<file path="src/rtl/pstack.sv">
// Parametrised operand stack for the tinycpu datapath: shift-register storage with
// occupancy count, full/empty decode, sticky overflow/underflow and replace/swap ops.
module pstack #(
  parameter int WIDTH = 16,
  parameter int DEPTH = 8
) (
  input  logic                         i_clk,
  input  logic                         i_rst_n,
  input  logic                         i_push,
  input  logic                         i_pop,
  input  logic                         i_load,
  input  logic                         i_swap,
  input  logic                         i_clr_err,
  input  logic [WIDTH-1:0]             i_d,
  output logic [WIDTH-1:0]             o_qtop,
  output logic [WIDTH-1:0]             o_qnext,
  output logic [$clog2(DEPTH+1)-1:0]   o_count,
  output logic                         o_empty,
  output logic                         o_full,
  output logic                         o_ovf,
  output logic                         o_unf
);

  localparam int CW = $clog2(DEPTH+1);
  localparam logic [CW-1:0] CNT_ONE  = CW'(1);
  localparam logic [CW-1:0] CNT_TWO  = CW'(2);
  localparam logic [CW-1:0] CNT_FULL = CW'(DEPTH);

  logic [WIDTH-1:0] r_s [DEPTH];
  logic [CW-1:0]    r_count;
  logic             r_ovf;
  logic             r_unf;

  logic w_empty;
  logic w_full;
  logic w_ovfEvt;
  logic w_unfEvt;

  assign w_empty = (r_count == '0);
  assign w_full  = (r_count == CNT_FULL);

  // Error events follow the command priority: push&pop never errors, pop shadows swap.
  assign w_ovfEvt = i_push & ~i_pop & w_full;
  assign w_unfEvt = ~i_push & ((i_pop & w_empty) | (~i_pop & i_swap & (r_count < CNT_TWO)));

  always_ff @(posedge i_clk or negedge i_rst_n) begin
    if (!i_rst_n) begin
      for (int i = 0; i < DEPTH; i++) r_s[i] <= '0;
      r_count <= '0;
    end else if (i_push && i_pop) begin
      r_s[0] <= i_d;
      if (w_empty) r_count <= CNT_ONE;
    end else if (i_push) begin
      r_s[0] <= i_d;
      for (int i = 1; i < DEPTH; i++) r_s[i] <= r_s[i-1];
      if (!w_full) r_count <= r_count + CNT_ONE;
    end else if (i_pop) begin
      // Shifting in zero keeps every invalid slot cleared.
      if (!w_empty) begin
        for (int i = 0; i < DEPTH-1; i++) r_s[i] <= r_s[i+1];
        r_s[DEPTH-1] <= '0;
        r_count      <= r_count - CNT_ONE;
      end
    end else if (i_swap) begin
      if (r_count >= CNT_TWO) begin
        r_s[0] <= r_s[1];
        r_s[1] <= r_s[0];
      end
    end else if (i_load) begin
      r_s[0] <= i_d;
      if (w_empty) r_count <= CNT_ONE;
    end
  end

  // A fresh error in the same cycle as clr_err keeps the flag set.
  always_ff @(posedge i_clk or negedge i_rst_n) begin
    if (!i_rst_n) begin
      r_ovf <= 1'b0;
      r_unf <= 1'b0;
    end else begin
      r_ovf <= w_ovfEvt | (r_ovf & ~i_clr_err);
      r_unf <= w_unfEvt | (r_unf & ~i_clr_err);
    end
  end

  assign o_qtop  = r_s[0];
  assign o_qnext = r_s[1];
  assign o_count = r_count;
  assign o_empty = w_empty;
  assign o_full  = w_full;
  assign o_ovf   = r_ovf;
  assign o_unf   = r_unf;

endmodule

</file>
<file path="config.mk">
export PLATFORM = ihp-sg13g2
export DESIGN_NAME = pstack
export DESIGN_NICKNAME = d
export VERILOG_FILES = /design/src/rtl/pstack.sv
export SDC_FILE = /design/constraint.sdc
export NUM_CORES = 1
export LEC_CHECK = 0
export BUFFER_PORTS_ARGS = -buffer_cell sg13g2_buf_2
export CAP_MARGIN = 25
export CORE_MARGIN = 30
export CORE_UTILIZATION = 59
export DETAILED_ROUTE_END_ITERATION = 7
export PLACE_DENSITY = 0.82
export SYNTH_ARGS = -nofsm -noshare
export SYNTH_HDL_FRONTEND = slang
export SYNTH_SLANG_ARGS = --single-unit
</file>
<file path="constraint.sdc">
create_clock -name i_clk -period 1.53 [get_ports i_clk]
set_clock_uncertainty 0.1 [all_clocks]
set_input_delay 0.2295 -clock i_clk [delete_from_list [all_inputs] [get_ports i_clk]]
set_output_delay 0.2295 -clock i_clk [all_outputs]
set_load 0.01 [all_outputs]
</file>
After elaboration in Yosys (flattened, before gate mapping)
Index checks and enable logic that the tools add are counted.
{ "word_totals": {"input_bits": 23, "reg_bits": 134, "elab_cells": 65} }
{ "op_classes": {"reduce_logical": 11, "eq_ne": 7, "mux": 17, "bitwise_logic": 15, "order_cmp": 2, "addsub": 2} }
{ "ops": {"columns": ["op", "n"], "rows": [
  ["$mux 128", 2],
  ["$mux 96", 1],
  ["$mux 16", 4],
  ["$mux 32", 2],
  ["$mux 4", 8],
  ["$and 1x1->1", 8],
  ["$ne 4x3->1 const B", 2],
  ["$reduce_and 4->1", 2],
  ["$reduce_and 3->1", 2],
  ["$reduce_bool 3->1", 2],
  ["$ne 5x3->1 const B", 1],
  ["$reduce_bool 5->1", 1],
  ["$add 4x1->4 const B", 1],
  ["$eq 4x4->1 const B", 1],
  ["$ge 4x2->1 const B", 1],
  ["$logic_not 4->1", 1],
  ["$lt 4x2->1 const B", 1],
  ["$not 1->1", 4],
  ["$reduce_bool 4->1", 1],
  ["$sub 4x1->4 const B", 1],
  ["$ne 3x2->1 const B", 1],
  ["$ne 3x3->1 const B", 1],
  ["$or 1x1->1", 3],
  ["$ne 2x2->1 const B", 1],
  ["2 further kinds", 2]
]} }

Depth between registers and ports, before layout
Gate-level depths: netlist of the first run.
{ "logic_depth": {"depth_word": 7, "ltp_mapped": 8} }

Worst setup path before layout of the first run
Ideal clock, no wire load.
{ "synth_path": {"path_type": "register to register", "start": "register r_count[0] (netlist: o_count[0])", "end": "register r_s, in the netlist o_qtop[0]", "required_time_ns": 1.308, "setup_slack_ns": 0.199, "path_stages_with_launch": 7, "period_less_slack_ns": 1.331, "setup_ns": 0.122, "t_arrival_ns": 1.110, "cell_sequence": "dfrbpq_1 -> buf_8 -> or4_2 -> a221oi_1 -> buf_2 -> buf_8 -> mux2_1"} }
{ "synth_between": {"elab_chain_len": 3, "elab_cells_between_ends": 5, "cone_classes": "order compare: 1; eq/ne: 2; reduce/logical: 2"} }
{ "synth_rtl": {"columns": ["element", "line_no", "rtl"], "rows": [
  ["start, declared", "30", "logic [CW-1:0] r_count;"],
  ["start signal, assigned", "56", "if (!w_full) r_count <= r_count + CNT_ONE;"],
  ["start signal, assigned", "62", "r_count <= r_count - CNT_ONE;"],
  ["$ge 4x2->1 or $logic_not 4->1 (tied branches)", "65, 39", null],
  ["$ne 5x3->1 (no source line) or $ne 4x3->1 (tied branches)", null, null],
  ["$reduce_and 3->1 (no source line) *", null, null],
  ["end, declared", "29", "logic [WIDTH-1:0] r_s [DEPTH];"]
]} }
Mark *: on every way between the ends. The rest lies on a longest branch, timed or not.
A chain may end at the register's enable or synchronous reset.

Worst setup path in the final report of the first run
{ "layout_path": {"start": "register r_count[1] (netlist: o_count[1])", "end": "register r_s, in the netlist o_qnext[4]"} }
{ "layout_between": {"elab_chain_len": 3, "elab_cells_between_ends": 5, "cone_classes": "order compare: 1; eq/ne: 1; reduce/logical: 3"} }
{ "layout_rtl": {"columns": ["element", "line_no"], "rows": [
  ["$ge 4x2->1 or $logic_not 4->1 (tied branches)", "65, 39"],
  ["$reduce_bool 3->1 (no source line) or $ne 3x3->1 (tied branches)", null],
  ["$reduce_and 4->1 (no source line) *", null]
]} }
Marks and branches as above.

==> metrics.yaml, run 1 <==
status: "finished, violations left"
violations: "max-fanout violations"
p_leak_nw: 531
syn_area_um2: 12500
drv_slew: 0
dp_cells: 650
grt_pass1_wl_um: 34600
firstDrtPassIters: 4
syn2layout_area_growth_pct: 15.7
initialDrtViolationCount: 313
nWellTaps: 0
die_w_um: 206
routed_via_density: 6.45
initial_core_util_pct: 60.1
synth_top_area_share_pct: 52.5
maxCapViolations: 0
detail-route-antenna-nets: 0
worst-endpoint-arrival_ns: 1.54
cp-end-kind: "flop"
synth_area_leaders: "dfrbpq_1 52%, mux2_1 28%, buf_16 2.9%"
ys.flop_type: "dfrbpq_1"
synth_fp_nets: 597
stdcell_count: 708
clock_latency_ns: 0.37
grt_use_total_pct: 7.04
synth.distinct_cells: 30
grt_overflow: 0
rows: 38
routed_wl_um: 22000
cts_buffers: 49
htreeDepth: 5
finalSetupViolCount: 0
clock_path_buffers: 3
yosys_warnings: 1
hp-class: "in -> async"
slew_headroom_pct: 90.4
num_vias: 4570
drive_gt1_share_pct: 20.1
worst_slew_pin_slew_ns: 0.240
power_density_nw_per_um2: 1020
rrSetupSlack_ns: 0.09
drc: 0
coreArea_um2: 20800
cts_tree: "built"
gp_congestion: 0.539
synth_seq_cells: 134
root_buffer: "buf_8"
grt_pass1_vias: 4925
path_clk_slew_ns: 0.03
drv_fanout: 1
cts.sinks: 134
synth_cells: 574
worstSetupPathType: "reg -> reg"
hold_viol: 0
min_period_ns: 1.44
die_area_um2: 42300
start_kind: "flop"
dp_hpwl_um: 15500
fmax_ghz: 0.695
synth.most_common_cell: "mux2_1"
portBuffers: 62
metal4_length_um: 305
die_h_um: 206
power_w: 0.0148
avgSynthCellArea_um2: 21.8
seq_area_frac_synth_pct: 52.5
fin_nets: 727
post-route-period-util_pct: 94.0
wl_metal2_um: 12900
wl_per_cell_um: 31.0
wl_metal3_um: 8760
crit_required_ns: 1.63
irDropWorstVdd_mv: 11.0
crit_fanout: 8
n_antenna_cell: 0
grt_max_degree: 17
io-pin-count: 63
synthTopCellsByCount: "194 x mux2_1, 134 x dfrbpq_1, 48 x buf_1"
yosys.area.top_type: "dfrbpq_1"
antenna_found_initial: 0
==> flip-flops by register name, indices dropped and copies added, names as in the netlist <==
register / count
o_count: 4
o_unf: 1
o_qnext: 16
r_s: 96
o_qtop: 16
o_ovf: 1
==> metrics by stage <==
stage	instance area (um2)	util (%)	worst slack (ns)	hold WS, ns	setup TNS [ns]
after floorplan	12500	-	0.199	0.171	0
after global placement	12900	62.0	0.145	0.182	0
after detailed placement	12900	62.0	0.101	0.184	0
after CTS	14500	69.4	0.0447	0.0130	0
after global routing	14500	69.5	-0.0161	0.00932	-0.0161
final	14500	69.5	0.0914	0.0128	0
==> worst max-delay path: stages (launching register included) <==
cell,delay (ns)
dfrbpq_1,0.21
or4_2,0.29
inv_2,0.05
nor3_2,0.04
buf_1,0.18
buf_2,0.18
a221oi_1,0.23
==> cells in the final DEF (no fill, tap or decap), drive strengths merged, types with 2 or more instances in the layout <==
cell type	instances
a22oi	2
a221oi	17
o21ai	30
inv	45
or2	3
nand2b	5
a21oi	5
nand2	38
buf	200
nor2b	3
nor2	19
mux2	194
nor3	3
dfrbpq	134
==> logic make-up (layout without fill, tap and decap cells) <==
group                     Yosys count  after routing  share of synthesized area [%]
muxes                             195            195                           28.4
DFF                               134            134                           52.5
buffers and inverters             112            246                           9.17
and+or+nand+nor                    76             76                           4.84
AOI/OAI and AO/OA                  55             55                           4.83
xor gates and xnor gates            2              2                          0.232
==> repair_timing <==
action	in CTS	in global routing
endpoints found under the setup margin	0	2
gates resized for setup	0	1
hold buffers	1	0
setup buffers	0	2
hold endpoints to repair	2	0
==> worst paths after layout <==
| kind | start | endpoint | cells past startpoint |
|---|---|---|---|
| setup / recovery | o_count[1] | o_qnext[4] | 6 |
| hold / removal | i_rst_n | r_s[28] | 1 |
| setup reg to reg | o_count[1] | o_qnext[4] | 6 |
| hold reg to reg | o_ovf | o_ovf | 2 |
| max in group asynchronous | i_rst_n | r_s[54] | 4 |
| min in group i_clk | i_d[3] | o_qtop[3] | 3 |
==> power by group <==
| group | switching (W) | internal (W) |
|---|---|---|
| Sequential | 0.000808 | 0.00672 |
| Clock | 0.00127 | 0.00310 |
| Combinational | 0.00118 | 0.00167 |
| Total | 0.00326 | 0.0115 |
==> layout make-up <==
class,instances,area (um2)
fill,847,6340
clock buffer,49,1500
sequential,134,6560
inverter,39,216
multi-input combinational,328,4800
timing repair buffer,152,1360
clock inverter,6,32.7
==> per-layer routing <==
metal	vias up	share of wire [%]	GRT usage (%)
Metal5	-	0	0
Metal4	0	1.4	0.0209
Metal1	2346	-	-
Metal3	52	40	9.96
Metal2	2172	59	19.2
(Power assumes the default switching activity.)
==> inputs of run 2 (changes only) <==
--- a/config.mk
+++ b/config.mk
@@ -7,8 +7,11 @@
 export LEC_CHECK = 0
 export BUFFER_PORTS_ARGS = -buffer_cell sg13g2_buf_2
 export CAP_MARGIN = 25
+export CELL_PAD_IN_SITES_DETAIL_PLACEMENT = 0
+export CELL_PAD_IN_SITES_GLOBAL_PLACEMENT = 1
 export CORE_MARGIN = 30
-export CORE_UTILIZATION = 59
+export CORE_UTILIZATION = 50
+export CTS_CLUSTER_DIAMETER = 200
 export DETAILED_ROUTE_END_ITERATION = 7
 export PLACE_DENSITY = 0.82
 export SYNTH_ARGS = -nofsm -noshare
==> metrics.yaml, run 2 (synthesized netlist as in run 1, its figures left out) <==
p_sw_w: 0.00323  # -0.77%
maxUsedRoutingLayer: "Metal4"
start_kind: "flop"
cts.sinks: 134  # unchanged
firstDrtPassIters: 4  # unchanged
die_w_um: 218  # +6.1%
irDropWorstVdd_mv: 10.3  # -6.4%
hold_viol: 0  # unchanged
htreeDepth: 5  # unchanged
crit_path_frequent_cell: "inv_1"
pwr-share-clk_pct: 29.7  # about the same
slew_headroom_pct: 89.8  # -0.66 points
n_fill_cell: 1172  # +38%
p_int_w: 0.0115  # about the same
cp-end-kind: "output pin"
p_leak_nw: 751  # +41%
maxCapViolations: 0  # unchanged
syn2layout_area_growth_pct: 15.5
cts_tree: "built"
initial_core_util_pct: 51.1  # -9.0 points
post-route-period-util_pct: 93.5  # -0.53 points
status: "finished, violations left"
grt_max_degree: 17  # unchanged
dp_hpwl_um: 16400  # +5.7%
mostFrequentLayoutCells: "194 x mux2_1, 134 x dfrbpq_1, 71 x buf_2"
drc: 0  # unchanged
min_period_ns: 1.43  # -0.00818 ns
fmax_ghz: 0.699  # +0.57%
grt_use_total_pct: 6.25  # -0.79 points
wl_metal3_um: 9010  # +2.8%
fin_nets: 725  # -0.28%
wl_metal2_um: 12700  # -1.6%
worst_slew_pin_slew_ns: 0.257  # +0.0165 ns
gp_congestion: 0.530  # -1.7%
drv_fanout: 1  # unchanged
n_antenna_cell: 0  # unchanged
die_h_um: 218  # +6.1%
initialDrtViolationCount: 230  # -27%
crit_required_ns: 1.20  # -0.43 ns
max_stage_delay_ns: 0.17  # -0.12 ns
wl_per_cell_um: 31.3  # +0.81%
io-pin-count: 63  # unchanged
antenna_found_initial: 0  # unchanged
hp-class: "in -> async"
routed_wl_um: 22100  # +0.53%
rsz0062_at_grt: "false"
root_buffer: "buf_8"
routed_via_density: 6.34  # -1.7%
worstSetupPathType: "reg -> out"
metal4_length_um: 391  # +28%
dpl_cell_area_um2: 12900  # -0.20%
clock_path_buffers: 3  # unchanged
num_vias: 4479  # -2.0%
crit_fanout: 8  # unchanged
regMostFlops: "r_s"
rows: 41  # +7.9%
cts_buffers: 49  # unchanged
nWellTaps: 0  # unchanged
path_cells: "buf_1, inv_1, nand4_1, inv_1, buf_2"
finalSetupViolCount: 0  # unchanged
worst-endpoint-arrival_ns: 1.10  # -0.44 ns
path_clk_slew_ns: 0.02  # about the same
multi_input_area_um2: 4800  # unchanged
p_sw_share_pct: 21.9  # -0.13 points
fin_area_um2: 14400  # -0.24%
grt_pass1_vias: 4934  # +0.18%
seqCellArea_um2: 6560  # unchanged
grt_pass1_wl_um: 34900  # +0.81%
die_area_um2: 47600  # +13%
violations: "max-fanout violations"
drive_gt1_share_pct: 19.0  # -1.1 points
coreArea_um2: 24500  # +18%
seqPwrFrac_pct: 51.0  # about the same
power_density_nw_per_um2: 1020  # about the same
worst_path_max_delay_cell: "dfrbpq_1"
grt_overflow: 0  # unchanged
drv_slew: 0  # unchanged
detail-route-antenna-nets: 0  # unchanged
final_common_cell: "mux2_1"
clock_latency_ns: 0.37  # about the same
p_comb_share_pct: 19.2  # about the same
tns_ns: 0  # unchanged
portBuffers: 62  # unchanged
largest_reg_flops: 96  # unchanged
[run 2: final cells by class]
| cell class | count | area share (%) |
|---|---|---|
| Sequential cell | 134 | 45.5 |
| Inverter | 39 | 1.49 |
| Timing Repair Buffer | 150 | 9.20 |
| Multi-Input combinational cell | 328 | 33.2 |
| Clock inverter | 6 | 0.226 |
| Clock buffer | 49 | 10.4 |
[run 2: metrics by stage]
stage          total power (W)  std cells  hold slack (ns)  util [%]  setup WS, ns
2_1_floorplan          0.00957        574            0.171         -         0.199
3_3_place_gp            0.0102        648            0.183      52.6         0.137
3_5_place_dp            0.0104        649            0.187      52.6        0.0912
4_1_cts                 0.0148        705           0.0116      59.0        0.0333
5_1_grt                 0.0154        706          0.00271      59.0        0.0142
6_report                0.0147        706           0.0278      59.0        0.0996
[run 2: worst paths after layout]
check                      slack (ns)  depth (start not counted)  startpoint         to
setup / recovery                  0.1                          5  o_count[0]     o_full
hold / removal                   0.03                          1     i_rst_n    r_s[33]
setup reg to reg                 0.11                          7  o_count[2]     r_s[4]
hold reg to reg                  0.19                          2       o_ovf      o_ovf
max in group asynchronous        0.65                          4     i_rst_n     r_s[3]
min in group i_clk               0.04                          3      i_d[1]  o_qtop[1]
[run 2: power by group through the flow]
stage / Sequential, W / Combinational, W / Clock, W
finish: 0.00752 / 0.00283 / 0.00438
global route: 0.00766 / 0.00311 / 0.00458
CTS: 0.00754 / 0.00288 / 0.00440
detailed placement: 0.00756 / 0.00284 / 0
global placement: 0.00751 / 0.00272 / 0
floorplan: 0.00721 / 0.00237 / 0
[run 2: repair_timing]
| item | CTS | global route |
|---|---|---|
| endpoints found under the hold margin | 2 | 0 |
| hold buffers | 1 | 0 |
| gates resized for setup | 0 | 0 |
| setup buffers | 0 | 1 |
| setup endpoints to repair | 0 | 1 |
[run 2: metal layers]
| metal | global-route usage [%] | vias to the layer above |
|---|---|---|
| Metal1 | - | 2330 |
| Metal2 | 16.4 | 2080 |
| Metal3 | 9.33 | 69 |
| Metal4 | 0 | 0 |
| Metal5 | 0 | - |
[run 2: worst max-delay path: cells and delay by family (launching register included)]
family / cells / cell delay, ns
buffers and inverters: 4 / 0.40
AND/OR/NAND/NOR: 1 / 0.17
flip-flops: 1 / 0.17
==> inputs of run 3 (changes only) <==
--- a/config.mk
+++ b/config.mk
@@ -10,10 +10,12 @@
 export CELL_PAD_IN_SITES_DETAIL_PLACEMENT = 0
 export CELL_PAD_IN_SITES_GLOBAL_PLACEMENT = 1
 export CORE_MARGIN = 30
-export CORE_UTILIZATION = 50
+export CORE_UTILIZATION = 40
 export CTS_CLUSTER_DIAMETER = 200
+export CTS_CLUSTER_SIZE = 5
 export DETAILED_ROUTE_END_ITERATION = 7
-export PLACE_DENSITY = 0.82
+export PLACE_DENSITY = 0.67
+export SETUP_SLACK_MARGIN = 0.3
 export SYNTH_ARGS = -nofsm -noshare
 export SYNTH_HDL_FRONTEND = slang
 export SYNTH_SLANG_ARGS = --single-unit
==> metrics.yaml, run 3 (synthesized netlist as in run 1, its figures left out) <==
status: "finished, violations left"
violations: "max-fanout violations"
p_leak_nw: 1100  # +46%
crit_required_ns: 1.67  # +0.47 ns
maxCapViolations: 0  # unchanged
setup_slack_ns: 0.176  # +0.0766 ns
power_density_nw_per_um2: 995  # -2.4%
regMostFlops: "r_s"
post-route-period-util_pct: 88.5  # -5.0 points
grt_pass1_wl_um: 34900  # +0.18%
gp_congestion: 0.539  # +1.7%
clock_path_buffers: 3  # unchanged
wl_metal3_um: 9470  # +5.1%
fmax_ghz: 0.739  # +5.7%
final_common_cell: "mux2_1"
worst_slew_pin_slew_ns: 0.240  # -0.0166 ns
initial_core_util_pct: 40.8  # -10 points
fin_nets: 752  # +3.7%
routed_wl_um: 22600  # +2.4%
clock_latency_ns: 0.37  # about the same
detail-route-antenna-nets: 0  # unchanged
mostFrequentLayoutCells: "194 x mux2_1, 130 x dfrbpq_1, 77 x buf_2"
drive_gt1_share_pct: 24.3  # +5.3 points
path_cells: "or4_2, a221oi_1, buf_8, buf_2, mux2_1"
pre_cts_ws_ns: 0.0151  # -0.0761 ns
die_h_um: 237  # +8.6%
grt_max_degree: 17  # unchanged
cts_buffers: 49  # unchanged
die_w_um: 237  # +8.6%
drv_slew: 0  # unchanged
grt_use_total_pct: 5.43  # -0.82 points
die_area_um2: 56100  # +18%
grt_pass1_vias: 4966  # +0.65%
dpl_cell_area_um2: 12900  # unchanged
grt_overflow: 0  # unchanged
drv_fanout: 1  # unchanged
wl_metal2_um: 12700  # about the same
routed_via_density: 6.18  # -2.5%
root_buffer: "buf_8"
drc: 0  # unchanged
hold_viol: 0  # unchanged
coreArea_um2: 30600  # +25%
fin_area_um2: 15300  # +6.0%
min_period_ns: 1.35  # -0.0766 ns
rsz0062_at_grt: "true"
firstDrtPassIters: 4  # unchanged
rows: 46  # +12%
cts_tree: "built"
tns_ns: 0  # unchanged
worst_path_max_delay_cell: "or4_2"
worstSetupPathType: "reg -> reg"
cts.sinks: 134  # unchanged
syn2layout_area_growth_pct: 22.4
crit_fanout: 5  # -3
irDropWorstVdd_mv: 15.4  # +50%
crit_family: "simple AND/OR/NAND/NOR gates"
initialDrtViolationCount: 198  # -14%
crit_buf_inv: 2  # -2
htreeDepth: 5  # unchanged
n_antenna_cell: 0  # unchanged
io-pin-count: 63  # unchanged
start_kind: "flop"
wl_per_cell_um: 30.8  # -1.5%
metal4_length_um: 451  # +15%
path_clk_slew_ns: 0.03  # about the same
cp-end-kind: "flop"
hp-class: "in -> reg"
largest_reg_flops: 96  # unchanged
antenna_found_initial: 0  # unchanged
worst-endpoint-arrival_ns: 1.50  # +0.40 ns
slew_headroom_pct: 90.4  # +0.66 points
fin_hold_ws_ns: 0.0372  # +0.00945 ns
finalSetupViolCount: 0  # unchanged
dp_hpwl_um: 16500  # +0.65%
max_stage_delay_ns: 0.28  # +0.11 ns
nWellTaps: 0  # unchanged
n_fill_cell: 1644  # +40%
portBuffers: 62  # unchanged
num_vias: 4539  # +1.3%
-- run 3: changes by cell type in the layout (fill, tap and decap cells not counted), sizes merged --
cell / delta
buf: +28
-- run 3: what timing repair did --
item                                   in CTS  in global routing
setup endpoints to repair                 131                129
hold buffers                                1                  0
endpoints found under the hold margin       2                  0
gates cloned                                0                  0
pin swaps                                   4                 10
gates resized for setup                    55                 25
setup buffers                              16                 17
-- run 3: where the power goes --
part | switching, W | internal, W
registers | 0.000820 | 0.00673
clock network | 0.00130 | 0.00311
logic | 0.00121 | 0.00206
-- run 3: cell type report --
type | instances | area (um2) | area share, %
clock inverter | 6 | 32.7 | 0.213
inverter | 39 | 223 | 1.46
timing repair buffer | 177 | 2170 | 14.1
clock buffer | 50 | 1510 | 9.87
multi-input combinational | 328 | 4810 | 31.4
sequential | 134 | 6570 | 42.9
-- run 3: routing by layer --
metal,up-vias,track usage [%],share of wire [%]
Metal1,2388,-,-
Metal5,-,0,0
Metal2,2078,13.9,56
Metal4,0,0.157,2.0
Metal3,73,8.30,42
-- run 3: per-stage QoR --
step / utilization [%] / std cells / power [W]
global route: 50.0 / 734 / 0.0159
finish: 50.0 / 734 / 0.0152
CTS: 49.0 / 717 / 0.0151
detailed placement: 42.1 / 644 / 0.0104
floorplan: - / 574 / 0.00958
global placement: 42.0 / 643 / 0.0103
-- run 3: worst paths after layout --
kind,slack (ns),startpoint,end,cells after the start
worst min-delay path,0.04,i_d[3],o_qtop[3],3
worst max register to register,0.18,o_count[2],o_qtop[14],5
max in group asynchronous,0.72,i_rst_n,r_s[50],4
worst min register to register,0.19,r_s[5],r_s[5],2
min in group asynchronous,0.05,i_rst_n,r_s[0],1
worst max-delay path,0.18,o_count[2],o_qtop[14],5
-- run 3: worst min-delay path, delay by kind of cell --
kind | cells | cell delay, ns
muxes | 2 | 0.17
buffers and inverters | 1 | 0.05
